File: config.mk
export PLATFORM = asap7
export DESIGN_NAME = uart_rx
export DESIGN_NICKNAME = d
export VERILOG_FILES = /design/src/rtl/uart_rx.sv
export SDC_FILE = /design/constraint.sdc
export NUM_CORES = 1
export LEC_CHECK = 0
export ABC_AREA = 1
export BUFFER_PORTS_ARGS = -buffer_cell BUFx3_ASAP7_75t_R
export CORE_MARGIN = 2
export CORE_UTILIZATION = 50
export CORNER = BC
export DETAILED_ROUTE_END_ITERATION = 8
export MAX_ROUTING_LAYER = M5
export PLACE_DENSITY_LB_ADDON = 0.3
export SYNTH_ARGS = -nofsm -noshare
export SYNTH_HDL_FRONTEND = slang
export SYNTH_SLANG_ARGS = --single-unit
File: constraint.sdc
# times in ps, capacitances in fF
create_clock -name CLK -period 620 [get_ports CLK]
set_clock_uncertainty 20 [all_clocks]
set_input_delay 155 -clock CLK [delete_from_list [all_inputs] [get_ports CLK]]
set_output_delay 155 -clock CLK [all_outputs]
set_load 1 [all_outputs]
File: src/rtl/uart_rx.sv
// uart_rx: 8N1 UART receiver, LSB first, with a runtime-programmable bit time.
// The RX line is synchronized, sampled at mid-bit by a down-counting bit timer,
// and each good byte is delivered through a valid/ack holding register.
// Framing errors and overruns are reported as single-cycle pulses.
module uart_rx #(
  parameter int SYNC_STAGES = 2
) (
  input  logic        CLK,
  input  logic        rst_n,
  input  logic        RX,
  input  logic [20:0] prescaler_in,
  output logic [7:0]  rx_data,
  output logic        rx_valid,
  input  logic        rx_ack,
  output logic        rx_frame_err,
  output logic        rx_overrun,
  output logic        rx_active
);

  localparam logic [2:0] ST_IDLE    = 3'd0;
  localparam logic [2:0] ST_START   = 3'd1;
  localparam logic [2:0] ST_DATA    = 3'd2;
  localparam logic [2:0] ST_STOP    = 3'd3;
  localparam logic [2:0] ST_WAIT_HI = 3'd4;

  logic [SYNC_STAGES-1:0] sync_q;
  logic                   rx_s;
  logic [20:0]            p_clamped;
  logic [20:0]            p_q;
  logic [20:0]            cnt;
  logic [2:0]             state;
  logic [2:0]             bit_idx;
  logic [7:0]             shreg;
  logic                   sample;
  logic                   stop_sample;

  assign rx_s        = sync_q[SYNC_STAGES-1];
  assign p_clamped   = (prescaler_in < 21'd4) ? 21'd4 : prescaler_in;
  assign sample      = (cnt == 21'd0);
  assign stop_sample = (state == ST_STOP) && sample;
  assign rx_active   = (state != ST_IDLE);

  // Shift the asynchronous RX line through a chain of flops that idle high
  always_ff @(posedge CLK or negedge rst_n) begin
    if (!rst_n) begin
      sync_q <= '1;
    end else begin
      sync_q <= {sync_q[SYNC_STAGES-2:0], RX};
    end
  end

  // Frame FSM with bit timer: half a bit to reach mid-start, then one full bit per sample
  always_ff @(posedge CLK or negedge rst_n) begin
    if (!rst_n) begin
      state   <= ST_IDLE;
      p_q     <= 21'd4;
      cnt     <= 21'd0;
      bit_idx <= 3'd0;
      shreg   <= 8'd0;
    end else begin
      if (state == ST_IDLE) begin
        p_q <= p_clamped;
      end
      if (state != ST_IDLE) begin
        if (sample) begin
          cnt <= p_q - 21'd1;
        end else begin
          cnt <= cnt - 21'd1;
        end
      end
      case (state)
        ST_IDLE: begin
          if (!rx_s) begin
            state   <= ST_START;
            cnt     <= p_clamped >> 1;
            bit_idx <= 3'd0;
          end
        end
        ST_START: begin
          if (sample) begin
            state <= rx_s ? ST_IDLE : ST_DATA;
          end
        end
        ST_DATA: begin
          if (sample) begin
            shreg   <= {rx_s, shreg[7:1]};
            bit_idx <= bit_idx + 3'd1;
            if (bit_idx == 3'd7) begin
              state <= ST_STOP;
            end
          end
        end
        ST_STOP: begin
          if (sample) begin
            state <= rx_s ? ST_IDLE : ST_WAIT_HI;
          end
        end
        ST_WAIT_HI: begin
          if (rx_s) begin
            state <= ST_IDLE;
          end
        end
        default: begin
          state <= ST_IDLE;
        end
      endcase
    end
  end

  // Holding register: load on a good stop bit, clear on ack, pulse error flags
  always_ff @(posedge CLK or negedge rst_n) begin
    if (!rst_n) begin
      rx_data      <= 8'd0;
      rx_valid     <= 1'b0;
      rx_frame_err <= 1'b0;
      rx_overrun   <= 1'b0;
    end else begin
      rx_frame_err <= 1'b0;
      rx_overrun   <= 1'b0;
      if (stop_sample && rx_s) begin
        rx_data    <= shreg;
        rx_valid   <= 1'b1;
        rx_overrun <= rx_valid && !rx_ack;
      end else if (rx_valid && rx_ack) begin
        rx_valid <= 1'b0;
      end
      if (stop_sample && !rx_s) begin
        rx_frame_err <= 1'b1;
      end
    end
  end

endmodule

==> metrics.md, run 1 <==
| Metric | Value |
|---|---|
| YS warnings | 1 |
| Grt ovf | 0 |
| Actual slew at the worst max-slew pin | 181 ps |
| Drt drc | 0 |
| R2r setup slk | 288 ps |
| Fmax | 2.57 GHz |
| Final min period | 389 ps |
| Setup bufs post-CTS | 0 |
| Setup TNS | 0 ps |
| Rows | 41 |
| Tot Pwr | 862 uW |
| DR iter-0 viols | 84 |
| Die W | 15.3 um |
| CTS hold repair buffers | 0 |
| Total track usage | 0.0863 |
| Switch share | 0.472 |
| CTS tree | built |
| Post-CTS Resized | 0 |
| Reg power frac | 0.331 |
| Crit path kind | reg -> out |
| Pre-antenna DRT Iters | 3 |
| Smallest setup slack after layout | 231 ps |
| Hold Fails Final Rpt | 0 |
| Hold crit path type | reg -> reg |
| Final setup viols | 0 |
| RePlAce Congestion | 0.615 |
| First-pass GRT wire length | 1980 um |
| Vias | 4402 |
| Clock-pin slew on the worst setup and hold paths | 17 ps |
| Final Non-Filler Cells | 668 |
| Int Pwr | 455 uW |
| Slew Limit Fails | 0 |
| Post-layout nets | 607 |
| Die area | 235 um2 |
| Hold path start | sync_q[0] |
| Worst Hold Slack | 11.6 ps |
| Synthesis-to-finish area growth | 12.9% |
| FF+latch count, synth | 69 |
| Commonest non-fill, non-tap cell in the layout | INVx1 |
| Num Clock Sinks | 69 |
| Utilization after layout | 0.582 |
| Largest net degree at the start of global routing | 70 |
| Fin crit share | 0.627 |
| Root Buffer | BUFx4 |
| Beginning of the critical path | state[0] |
| Unique cell type count in the Yosys netlist | 30 |
| Maximum Capacitance Violations | 0 |
| Post-synthesis sequential area ratio | 0.408 |
| PD cells | 11900 nW/um2 |
| Die Ht | 15.3 um |
| Most frequent cells in the layout | 83 x INVx1, 69 x DFFASRHQNx1, 69 x TIEHIx1 |
| Later-pin clock latency in the skew report | 47 ps |
| Pleak | 33.6 nW |
| Maximum vdd drop | 4.27 mV |
| Via density | 6.59 |
| Status | finished clean |
| Synthesized area | 64.1 um2 |
| Worst r2r path cells | 12 |
| Io pins | 37 |
| I/O Buffers | 36 |
| R2R Path End | cnt[14] |
| WL final | 1240 um |
| Post-DRT Antenna Nets | 0 |
| Placed wire-length estimate | 898 um |
| Share of layout cells above drive strength 1 | 0.162 |
| Number of global-route vias before repair | 4079 |
| CP required | 445 ps |
| Initial core utilization | 0.516 |
| Post-DP Area | 70.7 um2 |
| Max FO, Critical Path | 42 |
| P_sw | 406 uW |
| Core area | 124 um2 |
| Hold Path Cell Cnt | 1 |
| Placed insts | 653 |
| Pre-CTS worst setup slack | 281 ps |
| WP data arrival | 214 ps |
| Combinational share of power | 0.531 |
| Cells after Synth | 485 |
| Reg2reg start | cnt[9] |
| Endpoint class of the critical path | output port |
| Fill cells | 661 |
| TritonCTS Buffers | 9 |
| H-tree depth | 3 |
| Clk network pwr share | 0.137 |
| Clock buffer depth | 2 |
| RSZ-0062 raised after global routing | no |
| Relative slew slack | 0.435 |
| CP startpoint kind | flop |
| Ant diodes | 0 |
| Endpoint, Worst Hold | sync_q[1] |
| WL per Instance | 1.85 um |
| Avg Cell Area, Syn | 0.132 um2 |
| Fin area | 72.4 um2 |
==> synth_stat cells <==
library cell | instances | area [um2]
NOR3x2 | 1 | 0.292
OR5x1 | 1 | 0.117
NOR3x1 | 6 | 0.962
AND3x1 | 22 | 1.92
AO22x1 | 1 | 0.131
NAND3x1 | 2 | 0.321
BUFx4f | 1 | 0.117
AOI21x1 | 25 | 2.92
OR3x1 | 2 | 0.175
AOI22x1 | 7 | 1.02
XOR2x2 | 7 | 1.12
DFFASRHQNx1 | 69 | 26.2
OAI21x1 | 26 | 3.03
TIEHIx1 | 1 | 0.0437
OR4x1 | 5 | 0.510
BUFx12f | 3 | 0.787
BUFx2 | 16 | 1.17
OA21x2 | 7 | 0.714
NOR2x1 | 63 | 5.51
OA211x2 | 1 | 0.117
INVx1 | 83 | 3.63
AO21x2 | 2 | 0.204
AO21x1 | 50 | 4.37
NAND2x1 | 46 | 4.02
AND2x2 | 9 | 0.787
XOR2x1 | 1 | 0.175
AO221x1 | 3 | 0.437
NAND2x2 | 10 | 1.46
AO32x1 | 10 | 1.17
NOR2x2 | 5 | 0.729
==> flip-flops by register name (all words and copies together) (netlist names) <==
| register | flops |
|---|---|
| p_q | 21 |
| rx_frame_err | 1 |
| rx_overrun | 1 |
| sync_q | 2 |
| rx_data | 8 |
| shreg | 8 |
| rx_valid | 1 |
| cnt | 21 |
| bit_idx | 3 |
| state | 3 |
==> worst max-delay path, stage by stage (launching register included) <==
cell and delay [ps]:
DFFASRHQNx1 60, AND3x1 21, BUFx3 45, INVx1 18
BUFx3 18
==> power groups by stage <==
stage          Combinational, mW  Sequential (mW)  Clock, mW
2_1_floorplan              0.423            0.279          0
3_3_place_gp               0.452            0.287          0
3_5_place_dp               0.456            0.289          0
4_1_cts                    0.458            0.285      0.119
5_1_grt                    0.481            0.289      0.125
6_report                   0.458            0.286      0.118
==> area by class of cell <==
type,count,area [um2],share of cell area
multi-input combinational,312,32.2,0.445
tie,69,3.02,0.0417
sequential,69,26.2,0.361
timing repair buffer,38,3.32,0.0459
inverter,83,3.63,0.0502
clock inverter,3,0.233,0.00322
clock buffer,12,1.40,0.0193
tap,82,2.39,0.0330
==> how the worst max path moves through the flow <==
stage / cells after the start / to
after floorplan: 5 / rx_active
after global placement: 4 / rx_active
after detailed placement: 4 / rx_active
after CTS: 4 / rx_active
after global routing: 4 / rx_active
final: 4 / rx_active
==> metal layers <==
| layer | vias to the layer above | global-route usage | wire, um |
|---|---|---|---|
| M7 | - | - | 0 |
| M6 | 0 | - | 0 |
| M5 | 0 | 0.0237 | 41 |
| M4 | 30 | 0.0184 | 133 |
| M3 | 297 | 0.123 | 572 |
| M2 | 2387 | 0.160 | 488 |
| M1 | 1688 | - | - |
==> logic make-up after synthesis <==
logic type,count (synthesis),share of synthesized area
AOI/OAI and AO/OA,132,0.220
buffers and inverters,103,0.0889
other,1,0.000682
xor gates and xnor gates,8,0.0202
and+or+nand+nor,172,0.262
DFF,69,0.408
(Power assumes the default switching activity.)
==> run 2: changes to the inputs <==
--- a/config.mk
+++ b/config.mk
@@ -5,7 +5,7 @@
 export SDC_FILE = /design/constraint.sdc
 export NUM_CORES = 1
 export LEC_CHECK = 0
-export ABC_AREA = 1
+export ABC_AREA = 0
 export BUFFER_PORTS_ARGS = -buffer_cell BUFx3_ASAP7_75t_R
 export CORE_MARGIN = 2
 export CORE_UTILIZATION = 50
==> constraint.sdc (replaced) <==
# times in ps, capacitances in fF
create_clock -name CLK -period 390 [get_ports CLK]
set_clock_uncertainty 20 [all_clocks]
set_input_delay 97.5 -clock CLK [delete_from_list [all_inputs] [get_ports CLK]]
set_output_delay 97.5 -clock CLK [all_outputs]
set_load 1 [all_outputs]
==> run 2 against run 1 <==
Compared with the run above: first-iteration DRC count rose by 61%; sequential power rose by 62%; wire length rose by 2.5%; global-route usage rose by 0.28 points; setup slack got worse by 150 ps; sequential share of layout area rose by 1.1 points; cell area fell by 3.1%; synthesized cell count fell by 8.9%; critical path depth rose by 4; core utilization rose by 0.75 points; non-clock buffer count rose by 3; area after synthesis fell by 4.3%; critical endpoint is now cnt[9]; largest cell class unchanged; largest power group is now registers.
==> metrics.md, run 2 <==
| Metric | Value |
|---|---|
| Status | finished clean |
| Total track usage | 0.0892 (+0.00285) |
| YS warnings | 1 (unchanged) |
| Post-synth top flop | DFFASRHQNx1 |
| Pre-antenna DRT Iters | 4 (+1) |
| Synthesis-to-finish area growth | 14.2% |
| WP data arrival | 329 ps (+115 ps) |
| CP required | 405 ps (-40 ps) |
| FF+latch count, synth | 69 (unchanged) |
| Later-pin clock latency in the skew report | 49 ps (about the same) |
| Initial core utilization | 0.516 (about the same) |
| Drt drc | 0 (unchanged) |
| Rows | 40 (-2.4%) |
| Post-synth top cells | 69 x DFFASRHQNx1, 48 x AO21x1, 42 x NAND2x1 |
| Maximum Capacitance Violations | 0 (unchanged) |
| H-tree depth | 3 (unchanged) |
| Slew Limit Fails | 0 (unchanged) |
| Final setup viols | 0 (unchanged) |
| Post-synthesis async set-or-reset flop share | 1.00 (unchanged) |
| Die area | 227 um2 (-3.1%) |
| Grt ovf | 0 (unchanged) |
| Int Pwr | 649 uW (+43%) |
| Cells after Synth | 442 (-8.9%) |
| RePlAce Congestion | 0.686 (+12%) |
| Synthesized area | 61.4 um2 (-4.3%) |
| Ant diodes | 0 (unchanged) |
| Hold Fails Final Rpt | 0 (unchanged) |
| Top-area cell type share of the netlist area | 0.426 (+0.0181) |
| Most frequent cells in the layout | 69 x DFFASRHQNx1, 69 x TIEHIx1, 48 x AO21x1 |
| Switch share | 0.387 (-0.0852) |
| CTS tree | built |
| Placed wire-length estimate | 906 um (+0.83%) |
| Num Clock Sinks | 69 (unchanged) |
| Core area | 119 um2 (-4.3%) |
| Pleak | 36.3 nW (+8.1%) |
| Clock-pin slew on the worst setup and hold paths | 19 ps (about the same) |
| Reg area | 26.2 um2 (unchanged) |
| Regs by FF count | cnt x21, p_q x21 |
| CP startpoint kind | flop |
| Post-layout nets | 562 (-7.4%) |
| CTS hold repair buffers | 0 (unchanged) |
| Clock buffer depth | 2 (unchanged) |
| WL per Instance | 2.04 um (+10%) |
| P_sw | 409 uW (+0.57%) |
| Max FO, Critical Path | 13 (-69%) |
| Multi-input gate area | 31.5 um2 (-2.3%) |
| Maximum vdd drop | 5.82 mV (+36%) |
| Reg power frac | 0.438 (+0.107) |
| Clk network pwr share | 0.193 (+0.056) |
| Most instantiated library cell after synthesis | DFFASRHQNx1 |
| Relative slew slack | 0.467 (+0.0318) |
| Endpoint class of the critical path | flop |
| Setup bufs post-CTS | 0 (unchanged) |
| Final min period | 313 ps |
| Hold crit path type | reg -> reg |
| Io pins | 37 (unchanged) |
| Share of layout cells above drive strength 1 | 0.277 (+0.115) |
| Largest net degree at the start of global routing | 70 (unchanged) |
| PD cells | 15100 nW/um2 (+27%) |
| Post-CTS Resized | 0 (unchanged) |
| RSZ-0062 raised after global routing | no |
| Vias | 4487 (+1.9%) |
| Unique cell type count in the Yosys netlist | 36 (+20%) |
| Fill cells | 612 (-7.4%) |
| Fin crit share | 0.804 |
| Crit path kind | reg -> reg |
| Utilization after layout | 0.590 (+0.00750) |
| Post-DRT Antenna Nets | 0 (unchanged) |
| TritonCTS Buffers | 9 (unchanged) |
| Via density | 7.21 (+9.5%) |
| I/O Buffers | 36 (unchanged) |
| Final Non-Filler Cells | 622 (-6.9%) |
| Die W | 15.1 um (-1.6%) |
| DR iter-0 viols | 135 (+61%) |
| Post-synthesis sequential area ratio | 0.426 (+0.0181) |
| First-pass GRT wire length | 2020 um (+1.8%) |
| Avg Cell Area, Syn | 0.139 um2 (+5.1%) |
| Die Ht | 15.1 um (-1.6%) |
| Yosys top cell by area | DFFASRHQNx1 |
| Placed insts | 606 (-7.2%) |
| Combinational share of power | 0.369 (-0.162) |
| Fmax | 3.19 GHz |
| Number of global-route vias before repair | 3980 (-2.4%) |
| Tot Pwr | 1.06 mW (+23%) |
| Setup TNS | 0 ps (unchanged) |
| Actual slew at the worst max-slew pin | 171 ps (-10.2 ps) |
| R2r setup slk | 77 ps (-212 ps) |
| Root Buffer | BUFx4 |
| WL final | 1270 um (+2.5%) |
| Most area-consuming cells after synthesis | DFFASRHQNx1 43%, AO21x1 6.8%, NAND2x1 6.0% |
[run 2: cell types whose count changed in the layout (fill, tap and decap cells not counted), sizes merged, moves of 11 or more]
cell / before / now
NOR2: 68 / 23
INV: 86 / 43
OA211: 1 / 22
AND2: 9 / 25
AND4: 0 / 15
OAI21: 26 / 11
NAND2: 56 / 42
OA21: 7 / 19
OR2: 0 / 11
[run 2: kinds of logic after synthesis]
kind of cell,Yosys count,synth area share
xor gates and xnor gates,9,0.0237
buffers and inverters,64,0.0606
AOI/OAI and AO/OA,130,0.231
DFF,69,0.426
other,1,0.000712
and+or+nand+nor,169,0.258
[run 2: power by group through the flow]
stage          Clock (mW)  Sequential, mW  Combinational (mW)
6_report            0.204           0.463               0.391
5_1_grt             0.214           0.468               0.406
4_1_cts             0.205           0.462               0.388
3_5_place_dp            0           0.468               0.386
3_3_place_gp            0           0.467               0.382
2_1_floorplan           0           0.441               0.358
[run 2: per-layer routing]
| metal | wire length (um) | part of all wire | up-vias | GRT usage |
|---|---|---|---|---|
| M7 | 0 | 0 | - | - |
| M6 | 0 | 0 | 0 | - |
| M5 | 42 | 0.033 | 0 | 0.0247 |
| M4 | 146 | 0.12 | 45 | 0.0229 |
| M3 | 625 | 0.49 | 320 | 0.133 |
| M2 | 451 | 0.36 | 2462 | 0.154 |
| M1 | - | - | 1660 | - |
[run 2: final cells by class]
cell class	instances	share of cell area
multi-input cells	308	0.449
flip-flops and latches	69	0.373
repair buffers	41	0.0520
tie cells	69	0.0430
well taps	80	0.0333
inverters	39	0.0243
clock buffers	12	0.0208
clock inverters	4	0.00499
[run 2: worst max-delay path, cell delays in order (launching register included)]
cell         delay [ps]
DFFASRHQNx1          56
AND4x2               42
AND4x2               41
NAND2x1              38
BUFx3                32
OA21x2               22
AO32x1               23
AND3x1               14
NOR2x1                7
[run 2: per-stage QoR]
step / setup WS, ps / cell area [um2] / hold slack [ps]
3_5_place_dp: 85.1 / 68.3 / 11.3
4_1_cts: 82.6 / 70.1 / 11.6
3_3_place_gp: 90.5 / 68.3 / 11.2
5_1_grt: 74.3 / 70.1 / 13.9
6_report: 76.6 / 70.1 / 11.7
2_1_floorplan: 107 / 64.4 / 10.8
[run 2: worst paths after layout]
check | to | cells past startpoint | startpoint
worst max register to register | cnt[9] | 8 | cnt[4]
worst min-delay path | sync_q[1] | 1 | sync_q[0]
max in group asynchronous | p_q[2] | 1 | rst_n
worst min register to register | sync_q[1] | 1 | sync_q[0]
min in group asynchronous | state[1] | 1 | rst_n
worst max-delay path | cnt[9] | 8 | cnt[4]
==> run 3: changes to the inputs <==
==> constraint.sdc (replaced) <==
# times in ps, capacitances in fF
create_clock -name CLK -period 300 [get_ports CLK]
set_clock_uncertainty 20 [all_clocks]
set_input_delay 75 -clock CLK [delete_from_list [all_inputs] [get_ports CLK]]
set_output_delay 75 -clock CLK [all_outputs]
set_load 1 [all_outputs]
==> run 3 against run 2 <==
Compared with the run above: critical path depth shrank 5; sequential power rose by 25%; clock power grew 28%; first-iteration DRC count shrank 29%; combinational power rose by 45%; cell area is 2.0% higher; count of clock-buffer cells in the layout stayed put; critical path type is now reg -> out; largest power group unchanged.
==> metrics.md, run 3 (synthesized netlist as in run 2, its figures left out) <==
| Metric | Value |
|---|---|
| Post-CTS Resized | 0 (unchanged) |
| CP startpoint kind | flop |
| Die area | 227 um2 (unchanged) |
| Worst-path cell with the longest stage delay | DFFASRHQNx1 |
| Actual slew at the worst max-slew pin | 79.4 ps (-91.1 ps) |
| WL per Instance | 2.03 um (-0.50%) |
| Maximum Capacitance Violations | 0 (unchanged) |
| CTS tree | built |
| Later-pin clock latency in the skew report | 47 ps (about the same) |
| Endpoint class of the critical path | output port |
| Post-layout nets | 577 (+2.7%) |
| CTS hold repair buffers | 0 (unchanged) |
| Clock buffer depth | 2 (unchanged) |
| Utilization after layout | 0.601 (+0.0115) |
| WL final | 1290 um (+1.9%) |
| Hold Path Cell Cnt | 1 (unchanged) |
| Most frequent cells in the layout | 69 x DFFASRHQNx1, 69 x TIEHIx1, 54 x BUFx3 |
| WP data arrival | 190 ps (-139 ps) |
| Pre-antenna DRT Iters | 4 (unchanged) |
| H-tree depth | 3 (unchanged) |
| Slew Limit Fails | 0 (unchanged) |
| RSZ-0062 raised after global routing | no |
| DR iter-0 viols | 96 (-29%) |
| Synthesis-to-finish area growth | 16.5% |
| Hold Fails Final Rpt | 0 (unchanged) |
| Pleak | 37.7 nW (+3.8%) |
| Total track usage | 0.0895 (+0.000298) |
| Core area | 119 um2 (unchanged) |
| Share of layout cells above drive strength 1 | 0.296 (+0.0195) |
| Worst-path cell chain | AND3x1 > INVx1 > BUFx3 |
| Fin area | 71.5 um2 (+2.0%) |
| Via density | 7.07 (-2.0%) |
| Clock-pin slew on the worst setup and hold paths | 17 ps (about the same) |
| Final min period | 285 ps |
| Crit path kind | reg -> out |
| Setup bufs post-CTS | 0 (unchanged) |
| Beginning of the critical path | state[2] |
| Grt ovf | 0 (unchanged) |
| CP required | 205 ps (-200 ps) |
| RePlAce Congestion | 0.684 (-0.35%) |
| Final setup viols | 0 (unchanged) |
| Max FO, Critical Path | 10 (-3) |
| Placed wire-length estimate | 986 um (+8.8%) |
| Die Ht | 15.1 um (unchanged) |
| Post-DRT Antenna Nets | 0 (unchanged) |
| Fmax | 3.51 GHz |
| Io pins | 37 (unchanged) |
| Worst r2r path cells | 7 (-1) |
| Vias | 4502 (+0.33%) |
| Status | finished clean |
| First-pass GRT wire length | 2060 um (+1.8%) |
| Hold crit path type | in -> reg |
| Hold path start | RX |
| Setup TNS | 0 ps (unchanged) |
| Num Clock Sinks | 69 (unchanged) |
| Number of global-route vias before repair | 4095 (+2.9%) |
| Rows | 40 (unchanged) |
| Ant diodes | 0 (unchanged) |
| PD cells | 19700 nW/um2 (+30%) |
| Die W | 15.1 um (unchanged) |
| TritonCTS Buffers | 9 (unchanged) |
| Regs by FF count | cnt x21, p_q x21 |
| Reg2reg start | cnt[14] |
| Largest net degree at the start of global routing | 60 (-14%) |
| Drt drc | 0 (unchanged) |
| Root Buffer | BUFx4 |
| CP peak stage delay | 61 ps (+6 ps) |
| Relative slew slack | 0.752 (+0.285) |
| I/O Buffers | 36 (unchanged) |
| Worst Hold Slack | 5.02 ps (-6.70 ps) |
| Maximum vdd drop | 6.83 mV (+17%) |
| Initial core utilization | 0.516 (unchanged) |
| Post-DP Area | 69.7 um2 (+2.0%) |
| R2r setup slk | 17 ps (-59 ps) |
| Fin crit share | 0.950 |
==> run 3: cell types whose count changed in the layout (fill, tap and decap cells not counted) <==
cell,change
BUFx3,+14
BUFx6f,+1
==> run 3: final cells by class <==
class | count | area, um2
Clock buffer | 12 | 1.46
Clock inverter | 4 | 0.350
Fill cell | 644 | 47.5
Inverter | 39 | 1.71
Multi-Input combinational cell | 308 | 31.5
Sequential cell | 69 | 26.2
Tap cell | 80 | 2.33
Tie cell | 69 | 3.02
Timing Repair Buffer | 56 | 5.02
==> run 3: critical path: cells and delay by family (launching register included) <==
family | cells | cell delay [ps]
AND/OR/NAND/NOR | 1 | 29
flip-flops | 1 | 61
buffers and inverters | 2 | 49
==> run 3: routing by layer <==
metal	GRT usage	routed length (um)
M7	-	0
M6	-	0
M5	0.0180	34
M4	0.0231	119
M3	0.140	656
M2	0.153	480
==> run 3: through the flow <==
step                setup WS [ps]  power [mW]  cells
finish                       15.1        1.41    637
floorplan                    17.3        1.04    510
detailed placement           23.3        1.15    621
global placement             25.9        1.14    621
global route                 6.57        1.45    637
CTS                          13.9        1.40    637
==> run 3: worst paths after layout <==
kind	end
setup reg to reg	cnt[20]
min in group asynchronous	state[2]
hold reg to reg	sync_q[1]
max in group asynchronous	p_q[8]
hold / removal	sync_q[0]
setup / recovery	rx_active
==> run 3: where the power goes <==
group,switching [mW],total (mW),internal (mW)
clock network,0.134,0.262,0.129
logic,0.272,0.565,0.293
registers,0.131,0.579,0.447
